==> src/rtl/motor_step_scheduler.sv <==
// motor_step_scheduler
// Round-robin owner of the single 4-phase stepper on GPIO_1. Two requesters
// (A and B) post direction + step count; the winner's command is latched,
// the coils are sequenced one full step every STEP_DIV cycles, the last
// pattern is held for SETTLE_CYCLES, then the coils are released and the
// owner receives a one-cycle done pulse. The phase index survives between
// moves so the rotor position is never lost.

module motor_step_scheduler #(
    parameter int STEP_DIV      = 97_656,
    parameter int SETTLE_CYCLES = 50_000,
    parameter int STEP_W        = 16
) (
    input  logic              clk,
    input  logic              rst_n,
    input  logic              req_a,
    input  logic              dir_a,
    input  logic [STEP_W-1:0] steps_a,
    input  logic              req_b,
    input  logic              dir_b,
    input  logic [STEP_W-1:0] steps_b,
    input  logic              abort,
    output logic              gnt_a,
    output logic              gnt_b,
    output logic              done_a,
    output logic              done_b,
    output logic              aborted,
    output logic              busy,
    output logic [3:0]        GPIO_1
);

    // One shared down-counter serves both the step period and the settle
    // interval, so it is as wide as the larger of the two reload values.
    localparam int STEP_TW   = (STEP_DIV > 1) ? $clog2(STEP_DIV) : 1;
    localparam int SETTLE_TW = (SETTLE_CYCLES > 1) ? $clog2(SETTLE_CYCLES) : 1;
    localparam int TIMER_W   = (STEP_TW > SETTLE_TW) ? STEP_TW : SETTLE_TW;

    localparam logic [TIMER_W-1:0] STEP_RELOAD   = TIMER_W'(STEP_DIV - 1);
    localparam logic [TIMER_W-1:0] SETTLE_RELOAD = TIMER_W'(SETTLE_CYCLES - 1);

    typedef enum logic [2:0] {
        IDLE,
        GRANT,
        STEP,
        SETTLE,
        DONE
    } state_t;

    state_t              state_q,    state_d;
    logic [1:0]          phaseIdx_q, phaseIdx_d;
    logic [3:0]          gpio_q,     gpio_d;
    logic [TIMER_W-1:0]  timer_q,    timer_d;
    logic [STEP_W-1:0]   remain_q,   remain_d;
    logic                dir_q,      dir_d;
    logic                owner_q,    owner_d;
    logic                ptr_q,      ptr_d;
    logic                gntA_q,     gntA_d;
    logic                gntB_q,     gntB_d;
    logic                doneA_q,    doneA_d;
    logic                doneB_q,    doneB_d;
    logic                aborted_q,  aborted_d;

    logic                finish;
    logic                finishAbort;
    logic                grantA;
    logic                grantB;

    // Forward walks the table upward, reverse walks it downward; the 2-bit
    // index wraps naturally in both directions.
    function automatic logic [1:0] nextPhase(input logic [1:0] idx, input logic fwd);
        nextPhase = fwd ? (idx + 2'd1) : (idx - 2'd1);
    endfunction

    // Coil pattern for a phase index: 0001, 0010, 0100, 1000.
    function automatic logic [3:0] phasePattern(input logic [1:0] idx);
        phasePattern = 4'b0001 << idx;
    endfunction

    // Arbitration: a lone requester always wins; on a tie the pointer decides
    // (ptr_q = 0 prefers A, 1 prefers B).
    always_comb begin
        grantA = 1'b0;
        grantB = 1'b0;
        if (req_a && (!req_b || !ptr_q)) begin
            grantA = 1'b1;
        end else if (req_b) begin
            grantB = 1'b1;
        end
    end

    // Next-state and output decode; every exit to DONE funnels through
    // finish so the done/aborted pulse and coil release are set in one place.
    always_comb begin
        state_d     = state_q;
        phaseIdx_d  = phaseIdx_q;
        gpio_d      = gpio_q;
        timer_d     = timer_q;
        remain_d    = remain_q;
        dir_d       = dir_q;
        owner_d     = owner_q;
        ptr_d       = ptr_q;
        gntA_d      = gntA_q;
        gntB_d      = gntB_q;
        doneA_d     = 1'b0;
        doneB_d     = 1'b0;
        aborted_d   = 1'b0;
        finish      = 1'b0;
        finishAbort = 1'b0;

        unique case (state_q)
            IDLE: begin
                gpio_d = 4'b0000;
                if (grantA) begin
                    owner_d  = 1'b0;
                    gntA_d   = 1'b1;
                    dir_d    = dir_a;
                    remain_d = steps_a;
                    state_d  = GRANT;
                end else if (grantB) begin
                    owner_d  = 1'b1;
                    gntB_d   = 1'b1;
                    dir_d    = dir_b;
                    remain_d = steps_b;
                    state_d  = GRANT;
                end
            end

            GRANT: begin
                if (abort) begin
                    finish      = 1'b1;
                    finishAbort = 1'b1;
                end else if (remain_q == '0) begin
                    finish = 1'b1;
                end else begin
                    phaseIdx_d = nextPhase(phaseIdx_q, dir_q);
                    gpio_d     = phasePattern(nextPhase(phaseIdx_q, dir_q));
                    timer_d    = STEP_RELOAD;
                    state_d    = STEP;
                end
            end

            STEP: begin
                if (abort) begin
                    finish      = 1'b1;
                    finishAbort = 1'b1;
                end else if (timer_q == '0) begin
                    if (remain_q > STEP_W'(1)) begin
                        remain_d   = remain_q - STEP_W'(1);
                        phaseIdx_d = nextPhase(phaseIdx_q, dir_q);
                        gpio_d     = phasePattern(nextPhase(phaseIdx_q, dir_q));
                        timer_d    = STEP_RELOAD;
                    end else begin
                        remain_d = '0;
                        timer_d  = SETTLE_RELOAD;
                        state_d  = SETTLE;
                    end
                end else begin
                    timer_d = timer_q - TIMER_W'(1);
                end
            end

            SETTLE: begin
                if (abort) begin
                    finish      = 1'b1;
                    finishAbort = 1'b1;
                end else if (timer_q == '0) begin
                    finish = 1'b1;
                end else begin
                    timer_d = timer_q - TIMER_W'(1);
                end
            end

            DONE: begin
                gpio_d  = 4'b0000;
                gntA_d  = 1'b0;
                gntB_d  = 1'b0;
                ptr_d   = ~owner_q;
                state_d = IDLE;
            end

            default: begin
                gpio_d  = 4'b0000;
                gntA_d  = 1'b0;
                gntB_d  = 1'b0;
                state_d = IDLE;
            end
        endcase

        if (finish) begin
            state_d   = DONE;
            gpio_d    = 4'b0000;
            doneA_d   = ~owner_q;
            doneB_d   = owner_q;
            aborted_d = finishAbort;
        end
    end

    // State and output registers; reset releases the coils at once and
    // returns the phase index and round-robin pointer to their home values.
    always_ff @(posedge clk) begin
        if (!rst_n) begin
            state_q    <= IDLE;
            phaseIdx_q <= 2'd0;
            gpio_q     <= 4'b0000;
            timer_q    <= '0;
            remain_q   <= '0;
            dir_q      <= 1'b0;
            owner_q    <= 1'b0;
            ptr_q      <= 1'b0;
            gntA_q     <= 1'b0;
            gntB_q     <= 1'b0;
            doneA_q    <= 1'b0;
            doneB_q    <= 1'b0;
            aborted_q  <= 1'b0;
        end else begin
            state_q    <= state_d;
            phaseIdx_q <= phaseIdx_d;
            gpio_q     <= gpio_d;
            timer_q    <= timer_d;
            remain_q   <= remain_d;
            dir_q      <= dir_d;
            owner_q    <= owner_d;
            ptr_q      <= ptr_d;
            gntA_q     <= gntA_d;
            gntB_q     <= gntB_d;
            doneA_q    <= doneA_d;
            doneB_q    <= doneB_d;
            aborted_q  <= aborted_d;
        end
    end

    assign gnt_a   = gntA_q;
    assign gnt_b   = gntB_q;
    assign done_a  = doneA_q;
    assign done_b  = doneB_q;
    assign aborted = aborted_q;
    assign busy    = (state_q != IDLE);
    assign GPIO_1  = gpio_q;

    // Structural invariants: exclusive ownership, exclusive completion, and a
    // coil drive that is never more than one-hot.
    gntMutex:  assert property (@(posedge clk) disable iff (!rst_n) !(gnt_a && gnt_b));
    doneMutex: assert property (@(posedge clk) disable iff (!rst_n) !(done_a && done_b));
    coilSafe:  assert property (@(posedge clk) disable iff (!rst_n) $onehot0(GPIO_1));

endmodule

==> config.mk <==
export PLATFORM = asap7
export DESIGN_NAME = motor_step_scheduler
export DESIGN_NICKNAME = d
export VERILOG_FILES = /design/src/rtl/motor_step_scheduler.sv
export SDC_FILE = /design/constraint.sdc
export NUM_CORES = 1
export LEC_CHECK = 0
export ABC_AREA = 0
export BUFFER_PORTS_ARGS = -buffer_cell BUFx2_ASAP7_75t_R
export CAP_MARGIN = 0
export CORE_MARGIN = 0.75
export CORE_UTILIZATION = 60
export CORNER = BC
export DETAILED_ROUTE_END_ITERATION = 10
export HOLD_SLACK_MARGIN = 15.0
export PLACE_DENSITY = 0.91
export SLEW_MARGIN = 20
export SYNTH_ARGS = -nofsm -noshare
export SYNTH_HDL_FRONTEND = slang
export SYNTH_SLANG_ARGS = --single-unit
export TNS_END_PERCENT = 1
==> constraint.sdc <==
# times in ps, capacitances in fF
create_clock -name clk -period 475 [get_ports clk]
set_input_delay 71.25 -clock clk [delete_from_list [all_inputs] [get_ports clk]]
set_output_delay 71.25 -clock clk [all_outputs]
set_load 3 [all_outputs]
==> asap7_excerpts/config.mk <==
# From asap7/config.mk (excerpt)
# The design's config.mk overrides what is set with ?=.
export DONT_USE_CELLS          = *x1p*_ASAP7* *xp*_ASAP7*
export DONT_USE_CELLS          += SDF* ICG*
export IO_PLACER_H             ?= M4
export IO_PLACER_V             ?= M5
export MIN_ROUTING_LAYER       ?= M2
export MIN_CLK_ROUTING_LAYER   ?= M4
export MAX_ROUTING_LAYER       ?= M7
==> asap7_excerpts/tech.lef <==
# From asap7/lef/asap7_tech_1x_201209.lef (excerpt)
LAYER M1
  TYPE ROUTING ;
  DIRECTION VERTICAL ;
  PITCH 0.036 ;
  WIDTH 0.018 ;
END M1
LAYER M2
  TYPE ROUTING ;
  DIRECTION HORIZONTAL ;
  WIDTH 0.018 ;
  PITCH 0.045 0.036 ;
END M2
LAYER M3
  TYPE ROUTING ;
  DIRECTION VERTICAL ;
  PITCH 0.036 ;
  WIDTH 0.018 ;
END M3
LAYER M4
  TYPE ROUTING ;
  DIRECTION HORIZONTAL ;
  PITCH 0.048 ;
  WIDTH 0.024 ;
END M4
LAYER M5
  TYPE ROUTING ;
  DIRECTION VERTICAL ;
  PITCH 0.048 ;
  WIDTH 0.024 ;
END M5
LAYER M6
  TYPE ROUTING ;
  DIRECTION HORIZONTAL ;
  PITCH 0.064 ;
  WIDTH 0.032 ;
END M6
LAYER M7
  TYPE ROUTING ;
  DIRECTION VERTICAL ;
  PITCH 0.064 ;
  WIDTH 0.032 ;
  TYPE ROUTING ;
  DIRECTION VERTICAL ;
END M7
# From asap7/lef/asap7sc7p5t_28_R_1x_220121a.lef (excerpt)
SITE asap7sc7p5t
  CLASS CORE ;
  SIZE 0.054 BY 0.270 ;
END asap7sc7p5t
==> asap7_excerpts/setRC.tcl <==
# From asap7/setRC.tcl (excerpt)
# kohm/um and fF/um, for estimates until the routed wires are extracted.
set_layer_rc -layer M2 -resistance 4.62311E-02 -capacitance 1.84542E-01
set_layer_rc -layer M3 -resistance 3.63251E-02 -capacitance 1.53955E-01
set_layer_rc -layer M4 -resistance 2.03083E-02 -capacitance 1.89434E-01
set_layer_rc -layer M5 -resistance 1.93005E-02 -capacitance 1.71593E-01
set_layer_rc -layer M6 -resistance 1.18619E-02 -capacitance 1.76146E-01
set_layer_rc -layer M7 -resistance 1.25311E-02 -capacitance 1.47030E-01
set_wire_rc -signal -resistance 3.23151E-02 -capacitance 1.73323E-01
set_wire_rc -clock -resistance 5.13971E-02 -capacitance 1.44549E-01
==> asap7_excerpts/cells.lib <==
/* Excerpt of the cell library that the flow read, with its values unchanged. It holds, for a
   selection of cell families, the type with the most total area after synthesis of the first run.
   It also covers part of the worst setup path after synthesis of the first run. Some of that path's
   arcs have their delay table, with only the index points near the path's slews and loads. The
   other tables are samples, cut to their first index points. All files have the units and
   conditions of the first. Everything else is left out. */
/* asap7/lib/NLDM/asap7sc7p5t_AO_RVT_FF_nldm_211120.lib.gz */
library (asap7sc7p5t_AO_RVT_FF_nldm_211120) {
  delay_model : table_lookup;
  capacitive_load_unit (1,ff);
  leakage_power_unit : "1pW";
  time_unit : "1ps";
  voltage_unit : "1V";
  nom_temperature : 0;
  nom_voltage : 0.77;
  operating_conditions (PVT_0P77V_0C) {
    process : 1;
    temperature : 0;
    voltage : 0.77;
  }
  lu_table_template (delay_template_7x7_x1) {
    variable_1 : input_net_transition;
    variable_2 : total_output_net_capacitance;
  }
  power_lut_template (power_template_7x7_x1) {
    variable_1 : input_transition_time;
    variable_2 : total_output_net_capacitance;
  }
  cell (AO21x1_ASAP7_75t_R) {
    area : 0.08748;
    leakage_power () {
      value : 82.0151;
    }
    pin (Y) {
      direction : output;
      function : "(A1 * A2) + (B)";
      max_capacitance : 46.08;
      internal_power () {
        related_pin : "B";
        when : "(!A1 * !A2)";
        rise_power (power_template_7x7_x1) {
          index_1 ("5, 10");
          index_2 ("0.72, 1.44, 2.88");
          values ( \
            "0.124563, 0.130423, 0.135505", \
            "0.118582, 0.123404, 0.128664" \
          );
        }
      }
    }
    pin (A1) {
      direction : input;
      capacitance : 0.620008;
      rise_capacitance : 0.620008;
      fall_capacitance : 0.611597;
    }
    pin (A2) {
      direction : input;
      capacitance : 0.634173;
      rise_capacitance : 0.634173;
      fall_capacitance : 0.634001;
    }
    pin (B) {
      direction : input;
      capacitance : 0.634463;
      rise_capacitance : 0.626818;
      fall_capacitance : 0.634463;
    }
  }
  cell (AOI21x1_ASAP7_75t_R) {
    area : 0.11664;
    pin (Y) {
      direction : output;
      function : "(!A1 * !B) + (!A2 * !B)";
      max_capacitance : 23.04;
      timing () {
        related_pin : "A1";
        timing_sense : negative_unate;
        timing_type : combinational;
        cell_fall (delay_template_7x7_x1) {
          index_1 ("10, 20, 40");
          index_2 ("5.76, 11.52");
          values ( \
            "17.986, 29.4438", \
            "21.0177, 32.4802", \
            "26.7816, 38.7361" \
          );
        }
      }
      timing () {
        related_pin : "A2";
        timing_sense : negative_unate;
        timing_type : combinational;
        cell_rise (delay_template_7x7_x1) {
          index_1 ("10, 20");
          index_2 ("0.36, 0.72");
          values ( \
            "7.76555, 8.77546", \
            "9.39493, 10.5845" \
          );
        }
      }
    }
    pin (A1) {
      direction : input;
      capacitance : 1.23979;
      rise_capacitance : 1.22328;
      fall_capacitance : 1.23979;
    }
    pin (A2) {
      direction : input;
      capacitance : 1.08977;
      rise_capacitance : 1.08884;
      fall_capacitance : 1.08977;
    }
    pin (B) {
      direction : input;
      capacitance : 1.24162;
      rise_capacitance : 1.24162;
      fall_capacitance : 1.23913;
    }
  }
}
/* asap7/lib/NLDM/asap7sc7p5t_INVBUF_RVT_FF_nldm_220122.lib.gz */
library (asap7sc7p5t_INVBUF_RVT_FF_nldm_211120) {
  lu_table_template (delay_template_7x7_x1) {
    variable_1 : input_net_transition;
    variable_2 : total_output_net_capacitance;
  }
  cell (BUFx6f_ASAP7_75t_R) {
    area : 0.1458;
    pin (Y) {
      direction : output;
      function : "A";
      max_capacitance : 184.32;
      timing () {
        related_pin : "A";
        timing_sense : positive_unate;
        timing_type : combinational;
        cell_fall (delay_template_7x7_x1) {
          index_1 ("20, 40");
          index_2 ("5.76, 11.52");
          values ( \
            "18.0847, 20.795", \
            "22.59, 25.426" \
          );
        }
      }
    }
    pin (A) {
      direction : input;
      capacitance : 1.33316;
      rise_capacitance : 1.33316;
      fall_capacitance : 1.32962;
    }
  }
}
/* asap7/lib/NLDM/asap7sc7p5t_OA_RVT_FF_nldm_211120.lib.gz */
library (asap7sc7p5t_OA_RVT_FF_nldm_211120) {
  lu_table_template (delay_template_7x7_x1) {
    variable_1 : input_net_transition;
    variable_2 : total_output_net_capacitance;
  }
  cell (OA21x2_ASAP7_75t_R) {
    area : 0.10206;
    pin (Y) {
      direction : output;
      function : "(A1 * B) + (A2 * B)";
      max_capacitance : 92.16;
      timing () {
        related_pin : "A1";
        timing_sense : positive_unate;
        timing_type : combinational;
        cell_rise (delay_template_7x7_x1) {
          index_1 ("10, 20");
          index_2 ("1.44, 2.88");
          values ( \
            "17.2546, 19.8084", \
            "20.0816, 22.6091" \
          );
        }
      }
    }
    pin (A1) {
      direction : input;
      capacitance : 0.618357;
      rise_capacitance : 0.61012;
      fall_capacitance : 0.618357;
    }
    pin (A2) {
      direction : input;
      capacitance : 0.64849;
      rise_capacitance : 0.64849;
      fall_capacitance : 0.648421;
    }
    pin (B) {
      direction : input;
      capacitance : 0.636321;
      rise_capacitance : 0.636321;
      fall_capacitance : 0.629252;
    }
  }
}
/* asap7/lib/NLDM/asap7sc7p5t_SIMPLE_RVT_FF_nldm_211120.lib.gz */
library (asap7sc7p5t_SIMPLE_RVT_FF_nldm_250407) {
  lu_table_template (delay_template_7x7) {
    variable_1 : input_net_transition;
    variable_2 : total_output_net_capacitance;
  }
  cell (AND2x2_ASAP7_75t_R) {
    area : 0.08748;
    cell_leakage_power : 91.3895;
    leakage_power () {
      value : 91.3895;
    }
    pin (Y) {
      direction : output;
      function : "(A * B)";
      max_capacitance : 92.16;
    }
    pin (A) {
      direction : input;
      capacitance : 0.565527;
      rise_capacitance : 0.565527;
      fall_capacitance : 0.554236;
    }
    pin (B) {
      direction : input;
      capacitance : 0.577011;
      rise_capacitance : 0.576139;
      fall_capacitance : 0.577011;
    }
  }
  cell (AND3x1_ASAP7_75t_R) {
    area : 0.08748;
    pin (Y) {
      direction : output;
      function : "(A * B * C)";
      max_capacitance : 46.08;
      timing () {
        related_pin : "A";
        timing_sense : positive_unate;
        timing_type : combinational;
        cell_rise (delay_template_7x7) {
          index_1 ("20, 40, 80");
          index_2 ("1.44, 2.88, 5.76");
          values ( \
            "22.4517, 26.9087, 34.9106", \
            "25.891, 30.4629, 38.6268", \
            "30.7526, 35.2763, 43.4149" \
          );
        }
      }
    }
    pin (A) {
      direction : input;
      capacitance : 0.653322;
      rise_capacitance : 0.652422;
      fall_capacitance : 0.653322;
    }
    pin (B) {
      direction : input;
      capacitance : 0.612447;
      rise_capacitance : 0.612447;
      fall_capacitance : 0.601276;
    }
    pin (C) {
      direction : input;
      capacitance : 0.645417;
      rise_capacitance : 0.645417;
      fall_capacitance : 0.633478;
    }
  }
  cell (NAND2x1_ASAP7_75t_R) {
    area : 0.08748;
    cell_leakage_power : 73.0228;
    leakage_power () {
      value : 73.0228;
    }
    pin (Y) {
      direction : output;
      function : "(!A) + (!B)";
      max_capacitance : 46.08;
    }
    pin (A) {
      direction : input;
      capacitance : 1.07898;
      rise_capacitance : 1.07898;
      fall_capacitance : 1.04531;
    }
    pin (B) {
      direction : input;
      capacitance : 1.08055;
      rise_capacitance : 1.07894;
      fall_capacitance : 1.08055;
    }
  }
}
/* asap7/lib/NLDM/asap7sc7p5t_SEQ_RVT_FF_nldm_220123.lib */
library (asap7sc7p5t_SEQ_RVT_FF_nldm_220123) {
  lu_table_template (delay_template_7x7) {
    variable_1 : input_net_transition;
    variable_2 : total_output_net_capacitance;
  }
  power_lut_template (passive_power_template_7x1) {
    variable_1 : input_transition_time;
  }
  cell (DFFHQNx1_ASAP7_75t_R) {
    area : 0.2916;
    leakage_power () {
      value : 150.698;
    }
    pin (QN) {
      direction : output;
      function : "IQN";
      max_capacitance : 46.08;
      timing () {
        related_pin : "CLK";
        timing_sense : non_unate;
        timing_type : rising_edge;
        cell_rise (delay_template_7x7) {
          index_1 ("5, 10");
          index_2 ("1.44, 2.88, 5.76");
          values ( \
            "37.0862, 42.5329, 51.6495", \
            "38.6193, 44.0722, 53.2093" \
          );
        }
      }
    }
    pin (CLK) {
      direction : input;
      capacitance : 0.52201;
      rise_capacitance : 0.517449;
      fall_capacitance : 0.52201;
      internal_power () {
        when : "(!D * !QN)";
        fall_power (passive_power_template_7x1) {
          index_1 ("5, 10");
          values ( \
            "0.729938, 0.724046" \
          );
        }
      }
    }
    pin (D) {
      direction : input;
      capacitance : 0.62135;
      rise_capacitance : 0.62135;
      fall_capacitance : 0.619256;
    }
    ff (IQN,IQNN) {
      clocked_on : "CLK";
      next_state : "!D";
    }
  }
}
Use of the excerpt's cells after synthesis of the first run
cells by type
  cell                           count  area of all instances (um^2)
  DFFHQNx1                       50     14.580
  AO21x1                         38     3.324
  AND2x2                         37     3.237
  AND3x1                         29     2.537
  AOI21x1                        17     1.983
  NAND2x1                        22     1.925
  OA21x2                         16     1.633
  BUFx6f                         2      0.292
  types not in the excerpt (27)  190    19.421
  total                          401    48.930

Slew, load and delay along the worst setup path after synthesis of the first run
No wires, ideal clock.

launch
  path kind = reg-to-reg
  launch clock arrival = 0.0 ps

arcs
  cell      pins     edge in and out  input transition (ps)  fanout  load capacitance (fF)  cell delay (ps)
  DFFHQNx1  CLK->QN  rise->rise       0.0                    7       4.90                   47.4
  AND3x1    A->Y     rise->rise       37.2                   2       1.59                   25.9
  AND5x2    E->Y     rise->rise       14.7                   4       3.54                   33.8
  AND4x2    D->Y     rise->rise       18.7                   5       4.59                   34.3
  AOI21x1   A1->Y    rise->fall       21.7                   10      6.82                   23.6
  BUFx6f    A->Y     fall->fall       36.2                   10      10.62                  24.1
  AOI21x1   A2->Y    fall->rise       13.3                   1       0.61                   9.1
  OA21x2    A1->Y    rise->rise       15.2                   1       0.62                   17.3

end of the path
  data arrival time = 215.4 ps
  required time = 460.0 ps
  slack = 244.6 ps

==> results of run 1 <==
==> metrics by stage <==
| step | total power, W | util | setup slack [ps] |
|---|---|---|---|
| final | 0.00108 | 0.658 | 173 |
| after global routing | 0.00112 | 0.658 | 163 |
| after CTS | 0.00107 | 0.658 | 178 |
| after detailed placement | 0.000993 | 0.649 | 181 |
| after global placement | 0.000983 | 0.649 | 186 |
| after floorplan | 0.000952 | - | 245 |
==> how the worst max path moves through the flow <==
stage                          start            to  cells past startpoint
after CTS                 state_q[2]  remain_q[10]                      6
after global placement    state_q[2]  remain_q[10]                      6
final                     state_q[2]  remain_q[10]                      6
after floorplan           timer_q[0]    timer_q[7]                      7
after global routing      state_q[2]  remain_q[10]                      6
after detailed placement  state_q[2]  remain_q[10]                      6
==> power groups by stage <==
stage	clock, W	combinational (W)	sequential (W)
global placement	0	0.000646	0.000337
detailed placement	0	0.000654	0.000339
floorplan	0	0.000635	0.000317
global route	0.0000886	0.000689	0.000338
finish	0.0000849	0.000665	0.000333
CTS	0.0000850	0.000658	0.000332
==> Yosys cell counts, drive strengths merged <==
master	n	area [sq um]
OR2	6	0.554
NOR2	18	1.57
AO22	3	0.394
NAND3	1	0.160
AO21	38	3.32
OR4	9	0.919
BUF	24	2.19
AOI22	2	0.292
NAND2	22	1.92
OA211	13	1.52
AND3	29	2.54
AO221	4	0.583
INV	30	1.31
DFFHQN	50	14.6
AOI21	17	1.98
XNOR2	4	0.642
MAJ	1	0.131
AOI211	2	0.350
AO31	1	0.233
AND4	17	1.78
AND2	37	3.24
AOI221	1	0.204
OA21	16	1.63
AO32	17	1.98
AND5	8	1.28
OAI21	16	1.87
XOR2	6	0.962
OR3	9	0.787
==> cell type report <==
cell class	instances	area, sq um	area share
Clock inverter	1	0.117	0.00221
Inverter	30	1.31	0.0248
Tap cell	66	1.92	0.0364
Multi-Input combinational cell	297	30.9	0.583
Clock buffer	6	0.598	0.0113
Sequential cell	50	14.6	0.276
Timing Repair Buffer	48	3.50	0.0662
==> registers in the layout, indices dropped and copies added (netlist names) <==
signal and count:
GPIO_1 4, aborted 1, dir_q 1, done_a 1, done_b 1, gnt_a 1
gnt_b 1, owner_q 1, phaseIdx_q 2, ptr_q 1, remain_q 16, state_q 3
timer_q 17
==> routing by layer <==
layer | vias up | global-route usage
M1 | 1520 | -
M2 | 2101 | 0.232
M3 | 283 | 0.230
M4 | 34 | 0.0257
M5 | 0 | 0.0180
M6 | 0 | 0
M7 | - | 0
==> cells by family after synthesis <==
logic type,synth area share
AND/OR/NAND/NOR,0.302
AO/OA/AOI/OAI,0.294
buffers and inverters,0.0715
flip-flops,0.298
XOR/XNOR,0.0328
adder cells (fa/ha/maj),0.00268
==> results.md, run 1 <==
* CP max FO at 21
* Hpwl dp at 682 microns
* Peak supply drop at 4.91 mV
* Mapped Nets at 440
* Vias in the first global route at 3707
* Slew @ Worst Pin at 169 ps
* Maximum clock rate at 3320 MHz
* CTS Buf Count at 5
* Leakage dissipation at 32.6 nW
* Hold Buf Count CTS at 0
* DRT Wirelength at 946 microns
* Critical R2R Capture: remain_q[10]
* CTS sink count at 50
* Synth Register Bits at 50
* Commonest non-fill, non-tap cell in the layout: BUFx2
* Max_cap viols at 0
* Crit path kind: reg2reg
* Ys Warns at 1
* Worst skew pair latency at 44 ps
* Sequential area share after synthesis at 0.298
* Area of the core at 80.4 sq um
* Fin. max-slew vios at 0
* Highest-count cells in the layout ignoring fill and taps: BUFx2 (53), DFFHQNx1 (50), AO21x1 (38), AND2x2 (37), INVx1 (30)
* Iteration-0 DRC count of the detailed router at 115
* Fin Hold WS at 45.2 ps
* Gate power share at 0.614
* Hold Startpoint: abort
* Post-CTS Setup Bufs at 0
* I/O Buffers at 48
* Hold crit path type: in2reg
* H-tree Lvls at 2
* Psw at 0.000476 W
* Final Skew at 5.19 ps
* Die area at 111 sq um
* PostCTS Resize Cnt at 0
* Synth cell types at 35
* Clk pwr share at 0.078
* CTS tree: built
* Starting Density at 0.609
* Vias at 3938
* Total Nets Final at 471
* Die width at 10.5 microns
* Clock Tree Buf Depth at 2
* Fin crit period at 302 ps
* Int Pwr at 0.000606 W
* Path depth of the worst reg2reg path at 6
* Clk root buf: BUFx2
* Routed Antenna Nets at 0
* Area delta synth->final at 8.08%
* Drt pass-1 iters at 4
* M4 wire length at 85 microns
* DRC at 0
* Share of layout cells above drive strength 1 at 0.333
* Max_slew headroom at 0.471
* GRT Residual Overflow at 0
* Flop pwr share at 0.308
* Row count at 33
* Largest delay share family, worst path: simple AND/OR/NAND/NOR gates
* Setup_tns at 0 ps
* Syn Inst Count at 401
* CP Buf/Inv Count at 1
* Average wire per standard cell at 1.90 microns
* Largest net degree at the start of global routing at 40
* WP data required at 509 ps
* Final instance area at 52.9 sq um
* Clock transition at path regs at 37 ps
* M3 wire len at 492 microns
* I/O pin cnt at 49
* Switching Share at 0.440
* Placed instance area at 52.2 sq um
* Worst hold stages at 2
* Internal reg-to-reg setup slack at 173 ps
* Power Density at 20500 nW/um^2
* WP data arrival at 335 ps
* First-pass GRT wire length at 1570 microns
* Dpl cells at 491
* Max Used Layer: M5
* Final period utilization at 0.635
* Status: finished, final reports clean
* Non-Filler Instances at 498
* CP cell instances: INVx1 -> OR3x1 -> NOR2x1 -> AND5x1 -> AO21x1 -> AO32x1
* Critical Path Source Type: flip-flop
* Total GRT Usage at 0.105
* Setup violators final at 0
* Final hold violation count at 0
* Synthesized area per cell at 0.122 sq um
* Gp weighted congestion at 0.564
* Worst Hold Path EP: aborted
* RR Startpoint: state_q[2]
* Area of the mapped netlist at 48.9 sq um
* Max incr delay on CP at 80 ps
* Antenna Cells at 0
* Unrepaired setup endpoints after global routing: false
* Chip height at 10.5 microns
* Capturing element type of the critical path: flip-flop
* Via-to-Cell Ratio at 7.91
* Layout filler cell count at 407
* CP max stage cell: DFFHQNx1
* M2 Wirelength at 347 microns
Power figures use the tool's default switching activity.
==> run 2, diff against run 1 <==
--- a/config.mk
+++ b/config.mk
@@ -5,15 +5,15 @@
 export SDC_FILE = /design/constraint.sdc
 export NUM_CORES = 1
 export LEC_CHECK = 0
-export ABC_AREA = 0
+export ABC_AREA = 1
 export BUFFER_PORTS_ARGS = -buffer_cell BUFx2_ASAP7_75t_R
 export CAP_MARGIN = 0
 export CORE_MARGIN = 0.75
-export CORE_UTILIZATION = 60
+export CORE_UTILIZATION = 54
 export CORNER = BC
 export DETAILED_ROUTE_END_ITERATION = 10
 export HOLD_SLACK_MARGIN = 15.0
-export PLACE_DENSITY = 0.91
+export PLACE_DENSITY = 0.86
 export SLEW_MARGIN = 20
 export SYNTH_ARGS = -nofsm -noshare
 export SYNTH_HDL_FRONTEND = slang
==> constraint.sdc (replaced) <==
# times in ps, capacitances in fF
create_clock -name clk -period 240 [get_ports clk]
set_input_delay 36 -clock clk [delete_from_list [all_inputs] [get_ports clk]]
set_output_delay 36 -clock clk [all_outputs]
set_load 3 [all_outputs]
==> results.md, run 2 <==
* Gate power share at 0.660
* Hold Startpoint: steps_b[10]
* Mapped Nets at 484
* Crit path kind: reg2reg
* Leakage dissipation at 36.4 nW
* Average wire per standard cell at 1.65 microns
* GRT Residual Overflow at 0
* First-pass GRT wire length at 1590 microns
* Synth cell types at 29
* RR Startpoint: timer_q[0]
* Clk pwr share at 0.074
* Vias at 3796
* Routed Antenna Nets at 0
* I/O pin cnt at 49
* Ys flop type: DFFHQNx1
* Row count at 36
* Most frequent cells after synthesis: INVx1 (58), AOI21x1 (56), OAI21x1 (54), DFFHQNx1 (50), NAND2x1 (49)
* Setup_tns at 0 ps
* Internal reg-to-reg setup slack at 7 ps
* Die area at 130 sq um
* Top cells by area, synth: DFFHQNx1 (27%), AOI21x1 (12%), OAI21x1 (12%)
* Most numerous cell in the Yosys netlist: INVx1
* DRT Wirelength at 941 microns
* Max_cap viols at 0
* Vias in the first global route at 3689
* Total Nets Final at 538
* Synth Register Bits at 50
* Chip height at 11.4 microns
* Ys Warns at 1
* CTS Buf Count at 5
* Most flop-heavy register: timer_q
* Largest net degree at the start of global routing at 28
* Drt pass-1 iters at 4
* Int Pwr at 0.00120 W
* Sequential area share after synthesis at 0.275
* Setup violators final at 0
* Via-to-Cell Ratio at 6.64
* Power Density at 40000 nW/um^2
* Non-Filler Instances at 572
* Iteration-0 DRC count of the detailed router at 79
* Share of layout cells above drive strength 1 at 0.332
* Hold crit path type: in2reg
* Area of the core at 96.1 sq um
* Area of the mapped netlist at 53.1 sq um
* Clk root buf: BUFx2
* Fin crit period at 233 ps
* Critical R2R Capture: timer_q[6]
* Starting Density at 0.553
* Antenna Cells at 0
* Clock transition at path regs at 34 ps
* Synthesized area per cell at 0.119 sq um
* DRC at 0
* Critical Path Source Type: flip-flop
* Worst hold stages at 4
* WP data required at 271 ps
* Area delta synth->final at 11.7%
* Commonest non-fill, non-tap cell in the layout: INVx1
* CTS tree: built
* Highest-count cells in the layout ignoring fill and taps: INVx1 (58), AOI21x1 (56), BUFx2 (55), OAI21x1 (54), NAND2x1 (49)
* Psw at 0.00118 W
* Fin. max-slew vios at 0
* Die width at 11.4 microns
* Path depth of the worst reg2reg path at 10
* Post-synth ARST share at 0
* Worst Hold Path EP: remain_q[10]
* Gp weighted congestion at 0.572
* Status: finished, final reports clean
* Final instance area at 59.3 sq um
* H-tree Lvls at 2
* Max_slew headroom at 0.735
* Capturing element type of the critical path: flip-flop
* Final Core Density at 0.617
* Largest register FFs at 17
* CP max FO at 17
* Area share of the largest cell type after synthesis at 0.275
* I/O Buffers at 48
* Syn Inst Count at 445
* Final Skew at 4.69 ps
* Final period utilization at 0.971
* Layout filler cell count at 508
* WP data arrival at 264 ps
* Dpl cells at 560
* Post-synth top area cell: DFFHQNx1
* Flop pwr share at 0.266
* CTS sink count at 50
* Switching Share at 0.496
* Total GRT Usage at 0.0893
* Peak supply drop at 12.7 mV
* Worst skew pair latency at 43 ps
* Hpwl dp at 752 microns
* Slew @ Worst Pin at 84.7 ps
* Placed instance area at 58.1 sq um
* Maximum clock rate at 4290 MHz
* Final hold violation count at 0
* Clock Tree Buf Depth at 2
[run 2: cell count changes after synthesis, moves of 21 or more]
cell,change
AND2x2,-28
AO21x1,-22
AOI21x1,+39
INVx1,+28
NAND2x1,+27
OA21x2,+21
OAI21x1,+38
[run 2: layout make-up]
cell class	instances	area, sq um	share of cell area
repair buffers	63	4.97	0.0838
multi-input cells	314	33.8	0.570
flip-flops and latches	50	14.6	0.247
clock buffers	8	0.787	0.0133
inverters	65	3.00	0.0506
well taps	72	2.10	0.0354
[run 2: worst max-delay path by stage]
stage                      from     endpoint  slack, ps  depth (start not counted)
global placement     timer_q[0]   timer_q[8]         13                         11
CTS                 remain_q[8]    GPIO_1[1]          5                          9
global route         timer_q[0]  timer_q[12]       -0.4                         10
finish               timer_q[0]   timer_q[6]          7                         10
detailed placement   timer_q[0]   timer_q[8]          9                         11
floorplan            timer_q[0]   timer_q[1]         26                         10
[run 2: worst max-delay path, stage by stage (launching register included)]
cell,delay (ps)
DFFHQNx2,55
NAND2x2,16
NOR2x2,16
NAND2x2,18
NOR2x2,17
NAND2x2,15
INVx2,7
AOI21x1,22
BUFx6f,27
OAI21x1,13
AOI21x1,9
[run 2: routing by layer]
metal	global-route usage	vias to the layer above	wire length, microns
M1	-	1556	-
M2	0.206	2043	372
M3	0.185	171	473
M4	0.0232	26	73
M5	0.0181	0	21
M6	0	0	0
M7	0	-	0
[run 2: cells by family (layout without fill, tap and decap cells)]
group	Yosys count	after routing	share of synthesized area
compound gates	168	168	0.351
simple gates	134	134	0.250
buf+inv	81	136	0.0884
flops	50	50	0.275
xor+xnor	12	12	0.0362
[run 2: power groups by stage]
| stage | Combinational [W] | Sequential [W] | Clock (W) |
|---|---|---|---|
| detailed placement | 0.00155 | 0.000644 | 0 |
| CTS | 0.00155 | 0.000630 | 0.000175 |
| finish | 0.00156 | 0.000632 | 0.000176 |
| global placement | 0.00152 | 0.000642 | 0 |
| floorplan | 0.00143 | 0.000632 | 0 |
| global route | 0.00163 | 0.000641 | 0.000185 |
[run 2: what timing repair did]
action / 4_1_cts / 5_1_grt
setup buffers: 0 / 3
resized for setup: 0 / 3
hold endpoints to repair: 1 / 0
hold buffers: 1 / 0
endpoints found under the setup margin: 0 / 16
[run 2: through the flow]
step	hold slack (ps)	total power, W	worst slack, ps
final	17.7	0.00237	6.91
after global routing	15.6	0.00246	-0.420
after CTS	17.8	0.00236	5.42
after detailed placement	39.3	0.00219	8.67
after global placement	38.2	0.00216	13.3
after floorplan	37.8	0.00206	26.0
==> run 3, diff against run 2 <==
--- a/config.mk
+++ b/config.mk
@@ -14,6 +14,7 @@
 export DETAILED_ROUTE_END_ITERATION = 10
 export HOLD_SLACK_MARGIN = 15.0
 export PLACE_DENSITY = 0.86
+export RECOVER_POWER = 100
 export SLEW_MARGIN = 20
 export SYNTH_ARGS = -nofsm -noshare
 export SYNTH_HDL_FRONTEND = slang
==> results.md, run 3 (same netlist as run 2, synthesis figures left out) <==
* Status: finished, final reports clean
* Pwr Total at 0.00237 W
* Largest net degree at the start of global routing at 28
* Non-Filler Instances at 572
* Dpl cells at 560
* Highest-count cells in the layout ignoring fill and taps: INVx1 (58), AOI21x1 (56), BUFx2 (56), OAI21x1 (54), NAND2x1 (49)
* M4 wire length at 73 microns
* Die width at 11.4 microns
* Row count at 36
* Clk root buf: BUFx2
* Antenna Cells at 0
* Routed Antenna Nets at 0
* Worst Setup EP: timer_q[6]
* CTS Buf Count at 5
* Capturing element type of the critical path: flip-flop
* Commonest non-fill, non-tap cell in the layout: INVx1
* Clock transition at path regs at 34 ps
* Setup violators final at 0
* CTS tree: built
* Max_slew headroom at 0.735
* M3 wire len at 473 microns
* Hold crit path type: in2reg
* Largest register FFs at 17
* DRC at 0
* Most flop-heavy register: timer_q
* RR Startpoint: timer_q[0]
* First-pass GRT wire length at 1590 microns
* Critical Path Source Type: flip-flop
* Leakage dissipation at 36.3 nW
* Chip height at 11.4 microns
* Hpwl dp at 752 microns
* DRT Wirelength at 941 microns
* Fin. max-slew vios at 0
* Fin crit period at 233 ps
* Iteration-0 DRC count of the detailed router at 77
* Via-to-Cell Ratio at 6.64
* Maximum clock rate at 4290 MHz
* Slew @ Worst Pin at 84.7 ps
* Final worst setup slack at 6.91 ps
* Setup WS pre-CTS at 8.67 ps
* WP data required at 271 ps
* Worst skew pair latency at 43 ps
* Final Skew at 4.69 ps
* Total GRT Usage at 0.0893
* Vias at 3796
* Gp weighted congestion at 0.572
* Max_cap viols at 0
* Internal reg-to-reg setup slack at 7 ps
* Area delta synth->final at 11.7%
* GRT Residual Overflow at 0
* M2 Wirelength at 372 microns
* Die area at 130 sq um
* Total Nets Final at 538
* Share of layout cells above drive strength 1 at 0.332
* Average wire per standard cell at 1.65 microns
* Drt pass-1 iters at 4
* CP max FO at 17
* H-tree Lvls at 2
* CTS sink count at 50
* I/O Buffers at 48
* Clock Tree Buf Depth at 2
* Area of the core at 96.1 sq um
* Peak supply drop at 12.7 mV
* I/O pin cnt at 49
* Crit path kind: reg2reg
* WP data arrival at 264 ps
* Power Density at 40000 nW/um^2
* Critical R2R Capture: timer_q[6]
* Final period utilization at 0.971
* Final hold violation count at 0
* Starting Density at 0.553
* Path depth of the worst reg2reg path at 10
* Vias in the first global route at 3689
* Worst Setup SP: timer_q[0]
[run 3: layout make-up]
type | instances | area (sq um)
fill | 507 | 36.8
multi-input combinational | 314 | 33.8
sequential | 50 | 14.6
timing repair buffer | 63 | 4.96
inverter | 65 | 3.00
tap | 72 | 2.10
clock buffer | 8 | 0.787
[run 3: per-stage QoR]
| stage | TNS [ps] | cell area [sq um] | hold slack (ps) | utilization |
|---|---|---|---|---|
| 2_1_floorplan | 0 | 53.1 | 37.8 | - |
| 3_3_place_gp | 0 | 58.1 | 38.2 | 0.605 |
| 3_5_place_dp | 0 | 58.1 | 39.3 | 0.605 |
| 4_1_cts | 0 | 58.9 | 17.8 | 0.614 |
| 5_1_grt | -0.527 | 59.3 | 15.6 | 0.617 |
| 6_report | 0 | 59.3 | 17.7 | 0.617 |
[run 3: worst min path at each step]
stage / from / to / slack [ps] / cells past startpoint
after global routing: steps_b[10] / remain_q[10] / 16 / 4
final: steps_b[10] / remain_q[10] / 18 / 4
after detailed placement: owner_q / done_a / 39 / 1
after floorplan: owner_q / done_a / 38 / 1
after CTS: steps_b[13] / remain_q[13] / 18 / 4
after global placement: owner_q / done_a / 38 / 1
[run 3: power breakdown]
part / internal [W] / switching, W
sequential: 0.000512 / 0.000120
clock: 0.0000722 / 0.000103
combinational: 0.000612 / 0.000952
total: 0.00120 / 0.00118
[run 3: repair_timing]
action | in CTS | in global routing
hold endpoints to repair | 1 | 0
hold buffers | 1 | 0
setup endpoints to repair | 0 | 16
setup buffers | 0 | 3
gates resized for setup | 0 | 3
[run 3: layer usage]
metal,vias up,part of all wire,GRT usage
M1,1556,-,-
M2,2043,0.40,0.206
M3,171,0.50,0.185
M4,26,0.078,0.0232
M5,0,0.022,0.0181
M6,0,0,0
M7,-,0,0
[run 3: critical path: stages, from the launching register on]
cell and delay (ps):
DFFHQNx2 55, NAND2x2 16, NOR2x2 16, NAND2x2 18, NOR2x2 17, NAND2x2 15, INVx2 7, AOI21x1 22
BUFx6f 27, OAI21x1 13, AOI21x1 9
